===== src/rtl/avalon_port_arbiter.sv =====
// avalon_port_arbiter
//   Multiplexes CHANNELS CPU-side memory ports onto one Avalon-MM master.
//   Each transfer runs IDLE -> BUS -> RESP, so the best case is one
//   transfer every 3 cycles.
//   Every Avalon output is registered.
//   ch_stall can be used directly as an inverted clock enable for the core.
//
// Build option:
//   ARB_ROUND_ROBIN_EN  when defined, round-robin grant. The search starts
//                       at a rotating pointer. When undefined, fixed
//                       priority is used and index 0 wins.
//
// Ports:
//   clk, reset     single clock, synchronous active-high reset
//   ch_req         per-channel request, held until the matching ch_done
//   ch_write       per-channel direction (1 = write)
//   ch_address     packed per-channel address   [i*ADDR_W +: ADDR_W]
//   ch_writedata   packed per-channel write data [i*DATA_W +: DATA_W]
//   ch_byteenable  packed per-channel byte enables
//   ch_readdata    data of the most recent completed read (shared)
//   ch_done        one-cycle completion pulse, one-hot or zero
//   ch_stall       ch_req & ~ch_done, combinational
//   address, read, write, writedata, byteenable   Avalon master outputs
//   waitrequest, readdata                         Avalon slave inputs
module avalon_port_arbiter #(
   parameter int CHANNELS = 2,
   parameter int ADDR_W   = 32,
   parameter int DATA_W   = 32
) (
   input  logic                           clk,
   input  logic                           reset,
   input  logic [CHANNELS-1:0]            ch_req,
   input  logic [CHANNELS-1:0]            ch_write,
   input  logic [CHANNELS*ADDR_W-1:0]     ch_address,
   input  logic [CHANNELS*DATA_W-1:0]     ch_writedata,
   input  logic [CHANNELS*(DATA_W/8)-1:0] ch_byteenable,
   output logic [DATA_W-1:0]              ch_readdata,
   output logic [CHANNELS-1:0]            ch_done,
   output logic [CHANNELS-1:0]            ch_stall,
   output logic [ADDR_W-1:0]              address,
   output logic                           read,
   output logic                           write,
   input  logic                           waitrequest,
   output logic [DATA_W-1:0]              writedata,
   output logic [DATA_W/8-1:0]            byteenable,
   input  logic [DATA_W-1:0]              readdata
);

   localparam int BE_W = DATA_W / 8;
   localparam int G_W  = (CHANNELS > 1) ? $clog2(CHANNELS) : 1;

   typedef enum logic [1:0] {IDLE, BUS, RESP} state_t;

   state_t          state, state_nxt;
   logic [G_W-1:0]  gnt;      // combinational winner, valid in IDLE
   logic [G_W-1:0]  gnt_q;    // channel owning the current transfer
   logic            any_req;
   logic            launch;
   logic            finish;
   logic [ADDR_W-1:0] sel_addr;
   logic [DATA_W-1:0] sel_wdata;
   logic [BE_W-1:0]   sel_be;
   logic              sel_wr;

   assign any_req  = |ch_req;
   assign launch   = (state == IDLE) && any_req;
   assign finish   = (state == BUS) && !waitrequest;
   assign ch_stall = ch_req & ~ch_done;

   // ---------------- grant selection ----------------
`ifdef ARB_ROUND_ROBIN_EN
   logic [G_W-1:0] ptr;
   logic [G_W-1:0] gnt_hi, gnt_lo;
   logic           hit_hi;

   // Lowest requester at or above ptr wins.
   // If there is none, the search wraps to the lowest requester overall.
   always_comb begin
      gnt_hi = '0;
      gnt_lo = '0;
      hit_hi = 1'b0;
      for (int k = CHANNELS - 1; k >= 0; k--) begin
         if (ch_req[k]) gnt_lo = G_W'(k);
         if (ch_req[k] && (k >= int'(ptr))) begin
            gnt_hi = G_W'(k);
            hit_hi = 1'b1;
         end
      end
      gnt = hit_hi ? gnt_hi : gnt_lo;
   end

   always_ff @(posedge clk) begin
      if (reset)
         ptr <= '0;
      else if (launch)
         ptr <= (int'(gnt) == CHANNELS - 1) ? '0 : gnt + G_W'(1);
   end
`else
   always_comb begin
      gnt = '0;
      for (int k = CHANNELS - 1; k >= 0; k--)
         if (ch_req[k]) gnt = G_W'(k);
   end
`endif

   // Fields of the winning channel
   always_comb begin
      sel_addr  = '0;
      sel_wdata = '0;
      sel_be    = '0;
      sel_wr    = 1'b0;
      for (int k = 0; k < CHANNELS; k++) begin
         if (gnt == G_W'(k)) begin
            sel_addr  = ch_address[k*ADDR_W +: ADDR_W];
            sel_wdata = ch_writedata[k*DATA_W +: DATA_W];
            sel_be    = ch_byteenable[k*BE_W +: BE_W];
            sel_wr    = ch_write[k];
         end
      end
   end

   // ---------------- FSM ----------------
   always_ff @(posedge clk) begin
      if (reset) state <= IDLE;
      else       state <= state_nxt;
   end

   always_comb begin
      state_nxt = state;
      case (state)
         IDLE:    if (any_req) state_nxt = BUS;
         BUS:     if (!waitrequest) state_nxt = RESP;
         RESP:    state_nxt = IDLE;
         default: state_nxt = IDLE;
      endcase
   end

   // ---------------- datapath ----------------
   // Bus fields load only at launch, so they hold their last value outside BUS.
   always_ff @(posedge clk) begin
      if (reset) begin
         address     <= '0;
         writedata   <= '0;
         byteenable  <= '0;
         read        <= 1'b0;
         write       <= 1'b0;
         ch_done     <= '0;
         ch_readdata <= '0;
         gnt_q       <= '0;
      end else begin
         ch_done <= '0;
         if (launch) begin
            gnt_q      <= gnt;
            address    <= sel_addr;
            writedata  <= sel_wdata;
            byteenable <= sel_be;
            write      <= sel_wr;
            read       <= ~sel_wr;
         end
         if (finish) begin
            read  <= 1'b0;
            write <= 1'b0;
            if (read) ch_readdata <= readdata;
            ch_done[gnt_q] <= 1'b1;
         end
      end
   end

endmodule


===== config.mk =====
export PLATFORM = asap7
export DESIGN_NAME = avalon_port_arbiter
export DESIGN_NICKNAME = d
export VERILOG_FILES = /design/src/rtl/avalon_port_arbiter.sv
export SDC_FILE = /design/constraint.sdc
export NUM_CORES = 1
export LEC_CHECK = 0
export BUFFER_PORTS_ARGS = -buffer_cell BUFx4_ASAP7_75t_R
export CORE_ASPECT_RATIO = 1.4
export CORE_MARGIN = 0.5
export CORE_UTILIZATION = 48
export CORNER = BC
export CTS_CLUSTER_SIZE = 14
export DETAILED_ROUTE_END_ITERATION = 7
export GPL_ROUTABILITY_DRIVEN = 0
export PLACE_DENSITY = 0.88
export SYNTH_ARGS = -nofsm -noshare
export SYNTH_HDL_FRONTEND = slang
export SYNTH_SLANG_ARGS = --single-unit
export TNS_END_PERCENT = 30

===== constraint.sdc =====
# times in ps, capacitances in fF
create_clock -name clk -period 175 [get_ports clk]
set_input_delay 17.5 -clock clk [delete_from_list [all_inputs] [get_ports clk]]
set_output_delay 17.5 -clock clk [all_outputs]
set_load 5 [all_outputs]

=== Word-level counts from Yosys, hierarchy flattened ===
Index checks and enable logic that the tools add are counted.

* Bits in registers: 107
* Input bits: 175
* Word-level logic and storage cells: 39
* Output and inout bits: 106

* Multiplexer cells: 11
* Eq/ne operators: 3
* Bitwise gates (word level): 4
* Reductions and logical operators: 10
* Magnitude comparators: 2

{| class="wikitable"
|+ Operators by type and width
! operator !! number
|-
| 32-bit 2-to-1 mux || 2
|-
| 2-bit OR reduction || 3
|-
| 1-bit 2-to-1 mux || 4
|-
| 2-bit 2-to-1 mux || 2
|-
| 4-bit 2-to-1 mux || 1
|-
| 2-bit != test, second input constant || 2
|-
| 2-bit one-hot mux with 2 select lines || 1
|-
| 2-bit AND reduction || 2
|-
| 1-bit logical AND || 3
|-
| 2-bit bitwise AND || 1
|-
| 2-bit by 1-bit == test with 1-bit output, second input constant || 1
|-
| 2-bit zero test || 1
|-
| 1-bit by 2-bit < comparator with 1-bit output, second input constant || 1
|-
| 1-bit inverter || 2
|-
| 2-bit inverter || 1
|-
| 1-bit demux with 1-bit select || 1
|-
| 1-bit >= comparator, second input constant || 1
|-
| 1-bit zero test || 1
|}

=== Depth between registers and ports, before layout ===
Gate-level depths: netlist (run 1).

* Depth in word-level cells: 4
* Gate-level depth with buffers: 6
* Depth with buffers taken out: 4

=== Least setup slack after synthesis (run 1) ===
OpenSTA, ideal clock, no wires.

* Kind: register to register
* Start point: register state[1]
* End point: register ch_readdata[11]
* Period minus slack after synthesis: 158.8 ps
* Setup slack: 16.2 ps
* Stages on the path, launching flop included: 7
* Data required time: 159.8 ps
* Library setup time: 15.2 ps
* Arrival: 143.6 ps
* Buffers on the path: 2
* Path through: DFFHQNx1 INVx1 OR4x1 BUFx3 BUFx3 NAND2x1 OA211x2

* Word-level cells in the longest chain between the ends: 3

{| class="wikitable"
|+ RTL lines
! item !! RTL line !! RTL
|-
| start, declared || 54 || <nowiki>state_t state, state_nxt;</nowiki>
|-
| start signal, assigned || 125 || <nowiki>else state <= state_nxt;</nowiki>
|-
| 2-bit by 1-bit == test with 1-bit output || 67 || <nowiki>assign finish = (state == BUS) && !waitrequest;</nowiki>
|-
| 1-bit logical AND || 67 ||
|-
| 2-bit AND reduction (no source line) || - ||
|-
| end signal, assigned || 163 || <nowiki>if (read) ch_readdata <= readdata;</nowiki>
|-
| end, declared || 37 || <nowiki>output logic [DATA_W-1:0] ch_readdata,</nowiki>
|}

No other way between the ends.
A chain may end at the register's enable or synchronous reset.

=== Worst setup path in the final report (run 1) ===
* Start point: register state[0]
* End point: register writedata[29]

* Word-level cells in the longest chain between the ends: 2

{| class="wikitable"
|+ RTL lines
! item !! RTL line !! RTL
|-
| 2-bit zero test || 66 || <nowiki>assign launch = (state == IDLE) && any_req;</nowiki>
|-
| 1-bit logical AND || 66 ||
|-
| end signal, assigned || 155 || <nowiki>writedata <= sel_wdata;</nowiki>
|-
| end, declared || 44 || <nowiki>output logic [DATA_W-1:0] writedata,</nowiki>
|}

No other way between the ends.

==> parameters.txt, run 1 <==
Parameter                              Value

Setup path
  Critical-path cell with the highest stage delay    DFFHQNx1
  Critical Path Start Type    flop
  Critical path start-end classification    reg2reg
  Delay of the slowest cell on the worst path    just under 50 ps
  Endpoint kind of the worst setup timing path    flop
  Critical path buffer and inverter count    2
  Family of cells with the greatest summed delay on the critical path    flip-flops
  Req. time, crit path    ~220 ps
  Cell-by-cell trace of the critical path    AND2x4, OAI21x1, BUFx3, BUFx16f, NAND2x2, OA211x2
  Data arrival time of the critical path    approximately 230 ps
  Biggest fanout along the worst timing path    38

Synthesis
  Sequential cell area fraction in the yosys report    between 40% and 50%
  Leading cell types by total area after synthesis    DFFHQNx1, OA211x2, NAND2x1, AND3x1, AO21x1
  Synthesized area per cell    approximately 0.12 um2
  Count of mapped cells out of synthesis    632
  Most frequent cell after synthesis    INVx1
  Most common library cells after synthesis    INVx1, DFFHQNx1, NAND2x1
  Netlist Area Pre-Place    approximately 75 um2
  Number of warning messages in the yosys log    1
  Share of flip-flops with an asynchronous set or reset    0%
  Top cell type by total area after synthesis    DFFHQNx1
  Share of the synthesized area in the top cell type    about two fifths
  Number of synthesized register bits    around 110
  Predominant post-synthesis flop cell    DFFHQNx1
  Total nets after synthesis    807
  Count of unique library cells instantiated by Yosys    19

STA
  Final setup margin    -6.04 ps
  Period utilisation layout    103%
  Headroom to the max-slew limit    between 70 and 80%
  Slew @ Worst Pin    between 70 and 80 ps
  Maximum achievable frequency    roughly 5500 MHz
  Unrepaired setup endpoints after global routing    yes
  Final setup viols    5
  Final critical-path required period    roughly 180 ps
  Count of endpoints failing hold in the final timing report    0
  Number of max-slew violations in the final report    0
  Setup clock skew after layout    3.02 ps
  Worst Hold Slack    between 2 and 3 ps

Layout
  Design Area, Final    ~110 um2
  Fraction of final layout cells with drive strength greater than 1    around half
  Area growth from synthesis to layout    49.5%
  Number of antenna cells inserted    0
  Post-layout net count    1105
  Non-filler instance count after layout    1043

Run status
  Violations in the final reports    setup timing
  Run status    finished with violations

Placed design
  Number of buffers added on ports    280
  Placed wire-length estimate after detailed placement    approximately 1.3 mm
  Post-Place Cells    979
  Post-detailed-placement cell area    roughly 100 um2

Global routing
  First-pass GRT wire length    approximately 2.8 mm
  Global Route Usage Sum    between 10% and 20%
  Vias in the first global route    6217
  Grt ovf    0
  Pin count of the biggest net entering global routing    slightly below 80

Floorplan
  Die outline area    183 um2
  Height of the die    15.8 um
  Number of core rows    54
  Core box area    ~150 um2
  Chip Width    11.6 um
  Effective utilization at floorplan    approximately half
  Number of ports placed on the die boundary    between 200 and 300

Pwr
  Max rail drop VDD    ~0.011 V
  Leak    roughly 0.074 uW
  Total power of the final layout    approximately 2600 uW
  Power per standard cell area    roughly 23000 nW/um2

CTS
  Number of CTS-inserted buffers    9
  Buffer cell driving the clock tree root    BUFx4
  Clock Latency Late Sink    49 ps
  TritonCTS clock tree    done
  Longest Clk Path Bufs    2
  Post-CTS clock slew at the launch and capture registers of the worst setup and hold paths    between 20 and 25 ps
  Clk sink count    between 100 and 150
  H-tree depth    3

Routing
  Violation count after the first detailed-route iteration    143
  Post-route ant nets    0
  TritonRoute pass-1 iters    3
  Total Routed Length    1.85 mm
  Average wire length per cell after detail routing    approximately 1.8 um
  DRC Markers    0
  Count of vias placed by the detailed router    6606
  Drt via density    approximately 6.3

Hold path
  Class of the tightest hold or removal check    in2reg

Flow run
  Max_cap viols    0
[through the flow]
stage          setup slack (ps)  TNS, ps  util [%]
4_1_cts                    5.84        0      71.7
3_3_place_gp               3.53        0      68.6
3_5_place_dp               3.31        0      68.6
6_report                  -6.04    -20.3      73.5
5_1_grt                   -5.82    -45.1      73.5
2_1_floorplan              16.2        0         -
[timing repair]
| action | in CTS | in global routing |
|---|---|---|
| hold buffers | 39 | 1 |
| gates resized for setup | 0 | 16 |
| setup buffers | 0 | 4 |
| setup endpoints to repair | 0 | 67 |
| hold endpoints to repair | 38 | 1 |
[worst paths after layout]
path / from / endpoint / slack, ps / cells past startpoint
max: state[0] / writedata[29] / -6 / 6
min: readdata[5] / ch_readdata[5] / 3 / 3
max reg2reg: state[0] / writedata[29] / -6 / 6
min reg2reg: gnt_q / ch_done[0] / 43 / 1
[placed cells by master (no fill, tap or decap), drive strengths merged]
cell | netlist | layout
NOR2 | 1 | 1
OR4 | 1 | 1
OR3 | 4 | 4
OA211 | 102 | 102
INV | 111 | 114
OAI21 | 2 | 2
AO221 | 1 | 1
AO21 | 68 | 68
BUF | 55 | 355
NAND2 | 104 | 104
DFFHQN | 107 | 107
AOI21 | 1 | 1
OA21 | 1 | 1
AND2 | 6 | 6
AND3 | 68 | 68
[flip-flops by register name, summed over array words and instances, names as in the netlist]
name / count
address: 32
ch_readdata: 32
writedata: 32
byteenable: 4
ch_done: 2
state: 2
gnt_q: 1
read: 1
write: 1
[layer usage]
metal	vias up	global-route usage [%]	wire length, um
M2	3300	24.6	607
M7	-	0	0
M4	161	4.75	213
M5	2	5.51	132
M1	2682	-	-
M3	461	23.5	900
M6	0	0	0
[area by class of cell]
class,instances,area (um2)
Clock inverter,3,0.321
Tap cell,108,3.15
Timing Repair Buffer,342,35.4
Clock buffer,13,1.66
Multi-Input combinational cell,359,35.6
Fill cell,747,40.5
Inverter,111,4.90
Sequential cell,107,31.2
[kinds of logic (layout without fill, tap and decap cells)]
logic type | Yosys count | in the layout | share of synthesized area, %
simple gates | 184 | 184 | 21.6
compound gates | 175 | 175 | 24.6
buf+inv | 166 | 469 | 12.3
flops | 107 | 107 | 41.6
[power by group]
| group | switching (uW) | leakage (uW) | internal (uW) |
|---|---|---|---|
| Combinational | 394 | 0.0546 | 492 |
| Sequential | 65.9 | 0.0173 | 1030 |
| Clock | 320 | 0.00162 | 250 |
| Total | 780 | 0.0736 | 1770 |
[worst register-to-register path, delay by kind of cell, from the launching register on]
family / cells / stage delay [ps]
compound gates: 2 / 43
buf+inv: 2 / 42
flops: 1 / 48
simple gates: 2 / 43
No activity file was read; power rests on OpenSTA's default activity.
==> run 2: changes to the inputs <==
--- a/config.mk
+++ b/config.mk
@@ -8,12 +8,14 @@
 export BUFFER_PORTS_ARGS = -buffer_cell BUFx4_ASAP7_75t_R
 export CORE_ASPECT_RATIO = 1.4
 export CORE_MARGIN = 0.5
-export CORE_UTILIZATION = 48
+export CORE_UTILIZATION = 49
 export CORNER = BC
+export CTS_BUF_LIST = BUFx2_ASAP7_75t_R
 export CTS_CLUSTER_SIZE = 14
 export DETAILED_ROUTE_END_ITERATION = 7
 export GPL_ROUTABILITY_DRIVEN = 0
-export PLACE_DENSITY = 0.88
+export PLACE_DENSITY = 0.89
+export RECOVER_POWER = 25
 export SYNTH_ARGS = -nofsm -noshare
 export SYNTH_HDL_FRONTEND = slang
 export SYNTH_SLANG_ARGS = --single-unit
==> parameters.txt, run 2 (synthesized netlist as in run 1, its figures left out) <==
Parameter                              Value

Setup path
  Critical Path Start Type    flop (unchanged)
  Delay of the slowest cell on the worst path    48 ps (about the same)
  Family of cells with the greatest summed delay on the critical path    flip-flops (unchanged)
  Endpoint kind of the worst setup timing path    flop (unchanged)
  Biggest fanout along the worst timing path    27 (was 38)
  Critical-path cell with the highest stage delay    DFFHQNx1 (unchanged)
  Req. time, crit path    219 ps (about the same)
  Critical path buffer and inverter count    1 (was 2)
  Data arrival time of the critical path    215 ps (was 225 ps)
  Cell-by-cell trace of the critical path    AND2x2, OAI21x1, BUFx24, NAND2x2, OA211x2 (was AND2x4, OAI21x1, BUFx3, BUFx16f, NAND2x2, OA211x2)
  Critical path start-end classification    reg2reg (unchanged)

Floorplan
  Chip Width    11.5 um (was 11.6 um)
  Die outline area    179 um2 (was 183 um2)
  Number of core rows    54 (unchanged)
  Effective utilization at floorplan    49.6% (was 49.1%)
  Core box area    151 um2 (was 153 um2)
  Number of ports placed on the die boundary    281 (unchanged)
  Height of the die    15.6 um (was 15.8 um)

Pwr
  Net Sw Frac    32.4% (was 30.5%)
  Max rail drop VDD    0.00980 V (was 0.0105 V)
  Int Power    1650 uW (was 1770 uW)
  Switching power    789 uW (was 780 uW)
  Gate power share    37.4% (was 34.7%)
  Sequential share of power    45.1% (was 43.0%)
  Total power of the final layout    2440 uW (was 2550 uW)
  Clock share of power    17.5% (was 22.3%)
  Power per standard cell area    20800 nW/um2 (was 22800 nW/um2)
  Leak    0.0757 uW (was 0.0736 uW)

Layout
  Fraction of final layout cells with drive strength greater than 1    55.3% (was 52.0%)
  Number of antenna cells inserted    0 (unchanged)
  Most common cell after layout, fill and taps aside    BUFx4 (unchanged)
  Filler Cells Inserted    682 (was 747)
  Core occupancy in the finished layout    77.5% (was 73.5%)
  Largest registers ranked by flip-flop count    address (32), ch_readdata (32), writedata (32) (unchanged)
  Commonest cells after routing, fill and taps aside    BUFx4, BUFx2, INVx1, DFFHQNx1, OA211x2 (was BUFx4, INVx1, DFFHQNx1, OA211x2, NAND2x1)
  Post-layout net count    1191 (was 1105)
  Non-filler instance count after layout    1129 (was 1043)
  Area growth from synthesis to layout    56.2% (was 49.5%)

Global routing
  Global Route Usage Sum    13.2% (was 11.9%)
  Grt ovf    0 (unchanged)
  First-pass GRT wire length    3.11 mm (was 2.85 mm)
  Vias in the first global route    6705 (was 6217)
  Pin count of the biggest net entering global routing    65 (was 77)

Routing
  M2 wire length    671 um (was 607 um)
  TritonRoute pass-1 iters    4 (was 3)
  DRC Markers    0 (unchanged)
  M4 routed wirelength    208 um (was 213 um)
  Routed wire length on M3    1.11 mm (was 900 um)
  Average wire length per cell after detail routing    1.84 um (was 1.78 um)
  Post-route ant nets    0 (unchanged)
  Drt via density    6.34 (was 6.33)
  Violation count after the first detailed-route iteration    207 (was 143)
  Count of vias placed by the detailed router    7160 (was 6606)
  Total Routed Length    2.08 mm (was 1.85 mm)

CTS
  Longest Clk Path Bufs    2 (unchanged)
  H-tree depth    3 (unchanged)
  Clk sink count    107 (unchanged)
  Clock Latency Late Sink    52 ps (was 49 ps)
  Post-CTS clock slew at the launch and capture registers of the worst setup and hold paths    38 ps (was 24 ps)
  Number of CTS-inserted buffers    9 (unchanged)
  TritonCTS clock tree    done (unchanged)
  Buffer cell driving the clock tree root    BUFx2 (was BUFx4)

STA
  Final critical-path required period    171 ps (was 181 ps)
  Count of endpoints failing hold in the final timing report    0 (unchanged)
  Unrepaired setup endpoints after global routing    yes (unchanged)
  Setup clock skew after layout    4.74 ps (was 3.02 ps)
  Number of max-slew violations in the final report    0 (unchanged)
  Headroom to the max-slew limit    80.5% (was 75.9%)
  Period utilisation layout    97.8% (was 103%)
  Maximum achievable frequency    5840 MHz (was 5520 MHz)
  Final setup margin    3.90 ps (was -6.04 ps)
  Final setup viols    0 (was 5)
  Slew @ Worst Pin    62.4 ps (was 77.0 ps)

Flow run
  Max_cap viols    0 (unchanged)

Run status
  Run status    finished clean (was finished with violations)

Placed design
  Place WS    7.50 ps (was 3.31 ps)
  Post-Place Cells    987 (was 979)
  Placed wire-length estimate after detailed placement    1.39 mm (was 1.30 mm)
  Number of buffers added on ports    280 (unchanged)

Hold path
  Class of the tightest hold or removal check    in2reg (unchanged)
[run 2: final cells by class]
type	instances	area [um2]	area share [%]
inverter	111	4.88	4.17
sequential	107	31.2	26.6
tap	108	3.15	2.69
timing repair buffer	428	41.3	35.3
clock buffer	11	0.802	0.684
multi-input combinational	359	35.2	30.0
clock inverter	5	0.671	0.572
[run 2: routing by layer]
layer | vias to the layer above | global-route usage [%] | share of wire [%]
M4 | 159 | 4.70 | 10
M1 | 2854 | - | -
M2 | 3637 | 26.3 | 32
M7 | - | 0 | 0
M5 | 0 | 4.75 | 4.7
M3 | 510 | 28.2 | 53
M6 | 0 | 0 | 0
[run 2: worst paths after layout]
check	startpoint	end	slack [ps]	depth (start not counted)
hold / removal	ch_address[1]	address[1]	2	3
setup / recovery	state[0]	writedata[23]	4	5
hold reg to reg	gnt_q	ch_done[0]	45	1
setup reg to reg	state[0]	writedata[23]	4	5
[run 2: worst min-delay path: stages]
cell     delay (ps)
BUFx4            15
AO21x1           14
OA211x2          21
[run 2: per-stage QoR]
stage	hold WS, ps	cell area (um2)	TNS, ps
2_1_floorplan	12.2	75.0	0
3_3_place_gp	31.9	106	0
3_5_place_dp	32.2	106	0
4_1_cts	0.0466	112	0
5_1_grt	0.00947	117	-1.16
6_report	2.49	117	0
[run 2: power by group through the flow]
stage	sequential (uW)	clock, uW	combinational (uW)
CTS	1100	430	862
floorplan	1120	0	501
global placement	1130	0	819
finish	1100	427	913
detailed placement	1130	0	826
global route	1110	456	942
[run 2: timing repair]
item | 4_1_cts | 5_1_grt
hold buffers | 68 | 55
hold endpoints to repair | 45 | 55
gates resized for setup | 0 | 9
setup endpoints to repair | 0 | 14
setup buffers | 0 | 2
==> run 3: changes to the inputs <==
--- a/config.mk
+++ b/config.mk
@@ -5,16 +5,17 @@
 export SDC_FILE = /design/constraint.sdc
 export NUM_CORES = 1
 export LEC_CHECK = 0
+export ABC_AREA = 1
 export BUFFER_PORTS_ARGS = -buffer_cell BUFx4_ASAP7_75t_R
 export CORE_ASPECT_RATIO = 1.4
 export CORE_MARGIN = 0.5
-export CORE_UTILIZATION = 49
+export CORE_UTILIZATION = 25
 export CORNER = BC
 export CTS_BUF_LIST = BUFx2_ASAP7_75t_R
 export CTS_CLUSTER_SIZE = 14
 export DETAILED_ROUTE_END_ITERATION = 7
 export GPL_ROUTABILITY_DRIVEN = 0
-export PLACE_DENSITY = 0.89
+export PLACE_DENSITY = 0.54
 export RECOVER_POWER = 25
 export SYNTH_ARGS = -nofsm -noshare
 export SYNTH_HDL_FRONTEND = slang
==> parameters.txt, run 3 <==
Parameter                              Value

Run status
  Run status    finished clean (unchanged)

CTS
  Clock Latency Late Sink    56 ps (was 52 ps)
  Post-CTS clock slew at the launch and capture registers of the worst setup and hold paths    39 ps (was 38 ps)
  Number of CTS-inserted buffers    9 (unchanged)
  Buffer cell driving the clock tree root    BUFx2 (unchanged)
  H-tree depth    3 (unchanged)
  Clk sink count    107 (unchanged)
  Longest Clk Path Bufs    2 (unchanged)
  TritonCTS clock tree    done (unchanged)

Setup path
  Family of cells with the greatest summed delay on the critical path    buffers and inverters (was flip-flops)
  Reg-to-reg critical path startpoint    state[0] (unchanged)
  Req. time, crit path    219 ps (about the same)
  Cell-by-cell trace of the critical path    BUFx2, INVx2, NAND3x1, BUFx3, OAI21x1, AOI21x1 (was AND2x2, OAI21x1, BUFx24, NAND2x2, OA211x2)
  Critical Path Start Type    flop (unchanged)
  Endpoint kind of the worst setup timing path    flop (unchanged)
  Critical path buffer and inverter count    3 (was 1)
  Data arrival time of the critical path    216 ps (was 215 ps)
  Delay of the slowest cell on the worst path    57 ps (was 48 ps)
  Critical path start-end classification    reg2reg (unchanged)
  Biggest fanout along the worst timing path    17 (was 27)
  Critical-path cell with the highest stage delay    DFFHQNx2 (was DFFHQNx1)
  Setup crit start    state[0] (unchanged)

Global routing
  Grt ovf    0 (unchanged)
  First-pass GRT wire length    3.94 mm (was 3.11 mm)
  Pin count of the biggest net entering global routing    51 (was 65)
  Global Route Usage Sum    7.58% (was 13.2%)
  Vias in the first global route    8280 (was 6705)

Floorplan
  Die outline area    404 um2 (was 179 um2)
  Number of ports placed on the die boundary    281 (unchanged)
  Number of core rows    83 (was 54)
  Height of the die    23.6 um (was 15.6 um)
  Core box area    361 um2 (was 151 um2)
  Effective utilization at floorplan    25.3% (was 49.6%)
  Chip Width    17.1 um (was 11.5 um)

Synthesis
  Predominant post-synthesis flop cell    DFFHQNx1 (unchanged)
  Number of warning messages in the yosys log    1 (unchanged)
  Share of the synthesized area in the top cell type    34.2% (was 41.6%)
  Leading cell types by total area after synthesis    DFFHQNx1, OAI21x1, AOI21x1, INVx1, OA21x2 (was DFFHQNx1, OA211x2, NAND2x1, AND3x1, AO21x1)
  Netlist Area Pre-Place    91.1 um2 (was 75.0 um2)
  Most frequent cell after synthesis    INVx1 (unchanged)
  Count of mapped cells out of synthesis    745 (was 632)
  Share of flip-flops with an asynchronous set or reset    0% (unchanged)
  Number of synthesized register bits    107 (unchanged)
  Sequential cell area fraction in the yosys report    34.2% (was 41.6%)
  Top cell type by total area after synthesis    DFFHQNx1 (unchanged)
  Total nets after synthesis    920 (was 807)
  Most common library cells after synthesis    INVx1, OAI21x1, DFFHQNx1 (was INVx1, DFFHQNx1, NAND2x1)
  Synthesized area per cell    0.122 um2 (was 0.119 um2)
  Count of unique library cells instantiated by Yosys    21 (was 19)

STA
  Maximum achievable frequency    5830 MHz (was 5840 MHz)
  Period utilisation layout    98.0% (was 97.8%)
  Number of max-slew violations in the final report    0 (unchanged)
  Worst Hold Slack    6.70 ps (was 2.49 ps)
  Setup clock skew after layout    5.47 ps (was 4.74 ps)
  Count of endpoints failing hold in the final timing report    0 (unchanged)
  Final critical-path required period    172 ps (was 171 ps)
  Final setup viols    0 (unchanged)
  Headroom to the max-slew limit    69.8% (was 80.5%)
  Slew @ Worst Pin    96.5 ps (was 62.4 ps)

Pwr
  Sequential share of power    39.2% (was 45.1%)
  Max rail drop VDD    0.00606 V (was 0.00980 V)
  Leak    0.0880 uW (was 0.0757 uW)
  Int Power    1720 uW (was 1650 uW)
  Switching power    970 uW (was 789 uW)
  Gate power share    45.1% (was 37.4%)
  Clock share of power    15.7% (was 17.5%)
  Power per standard cell area    17700 nW/um2 (was 20800 nW/um2)
  Net Sw Frac    36.1% (was 32.4%)

Routing
  Violation count after the first detailed-route iteration    86 (was 207)
  Count of vias placed by the detailed router    8710 (was 7160)
  M2 wire length    885 um (was 671 um)
  Routed wire length on M3    1.36 mm (was 1.11 mm)
  M4 routed wirelength    200 um (was 208 um)
  Total Routed Length    2.56 mm (was 2.08 mm)
  DRC Markers    0 (unchanged)
  Drt via density    5.62 (was 6.34)
  Average wire length per cell after detail routing    1.65 um (was 1.84 um)
  Post-route ant nets    0 (unchanged)
  TritonRoute pass-1 iters    4 (unchanged)

Hold path
  Startpoint of the most critical hold path    readdata[20] (was ch_address[1])
  Class of the tightest hold or removal check    in2reg (unchanged)

Layout
  Commonest cells after routing, fill and taps aside    BUFx2, BUFx4, INVx1, OAI21x1, DFFHQNx1 (was BUFx4, BUFx2, INVx1, DFFHQNx1, OA211x2)
  Fraction of final layout cells with drive strength greater than 1    56.7% (was 55.3%)
  Most common cell after layout, fill and taps aside    BUFx2 (was BUFx4)
  Largest registers ranked by flip-flop count    address (32), ch_readdata (32), writedata (32) (unchanged)
  Area growth from synthesis to layout    66.6% (was 56.2%)
  Design Area, Final    152 um2 (was 117 um2)
  Core occupancy in the finished layout    42.1% (was 77.5%)
  Post-layout net count    1555 (was 1191)
  Number of antenna cells inserted    0 (unchanged)

Placed design
  Placed wire-length estimate after detailed placement    1.85 mm (was 1.39 mm)
  Post-detailed-placement cell area    124 um2 (was 106 um2)
  Number of buffers added on ports    280 (unchanged)

Flow run
  Max_cap viols    0 (unchanged)
-- run 3: cell types whose count changed after synthesis, moves of 68 or more --
cell     delta
INVx1      +68
NAND2x1   -101
OAI21x1   +168
OA211x2   -102
OA21x2     +68
AOI21x1   +101
AO21x1     -68
-- run 3: final timing paths --
| path | to | slack (ps) | cells after the start |
|---|---|---|---|
| setup / recovery | ch_readdata[15] | 3 | 6 |
| hold / removal | ch_readdata[20] | 7 | 5 |
| hold reg to reg | ch_readdata[28] | 45 | 3 |
| setup reg to reg | ch_readdata[15] | 3 | 6 |
-- run 3: worst reg2reg max path: stages (launching register included) --
cell and delay (ps):
DFFHQNx2 57, BUFx2 20, INVx2 7, NAND3x1 15
BUFx3 35, OAI21x1 17, AOI21x1 9
-- run 3: repair_timing --
item,in CTS,in global routing
hold endpoints to repair,105,74
resized for setup,3,2
hold buffers,241,124
endpoints found under the setup margin,1,18
setup buffers,3,0
-- run 3: final cells by class --
cell class | count | area, um2
tap | 166 | 4.84
sequential | 107 | 31.2
multi-input combinational | 392 | 46.2
timing repair buffer | 686 | 60.2
inverter | 184 | 8.19
fill | 1832 | 209
clock inverter | 6 | 0.408
clock buffer | 10 | 0.729
-- run 3: power by group through the flow --
stage	combinational (uW)	clock (uW)	sequential [uW]
4_1_cts	1150	441	1050
3_5_place_dp	1010	0	1090
6_report	1210	421	1050
2_1_floorplan	661	0	1080
3_3_place_gp	1010	0	1090
5_1_grt	1260	468	1060
-- run 3: kinds of logic after synthesis --
logic type             after synthesis  synth area share, %
buffers and inverters              246                 15.1
AO/OA/AOI/OAI                      342                 42.7
AND/OR/NAND/NOR                     50                 7.92
flip-flops                         107                 34.2
-- run 3: layer usage --
layer | global-route usage (%) | part of all wire (%) | vias up
M1 | - | - | 3642
M2 | 14.2 | 35 | 4504
M3 | 16.6 | 53 | 410
M4 | 3.00 | 7.8 | 154
M5 | 2.82 | 4.2 | 0
M6 | 0 | 0 | 0
M7 | 0 | 0 | -
-- run 3: per-stage QoR --
step                instances  setup TNS [ps]  power [uW]  setup WS, ps
floorplan                 745               0        1750          19.2
global route             1551          -0.150        2790        -0.150
global placement         1167               0        2090          8.71
finish                   1551               0        2690          3.45
detailed placement       1167               0        2100          7.00
CTS                      1427               0        2650          3.53
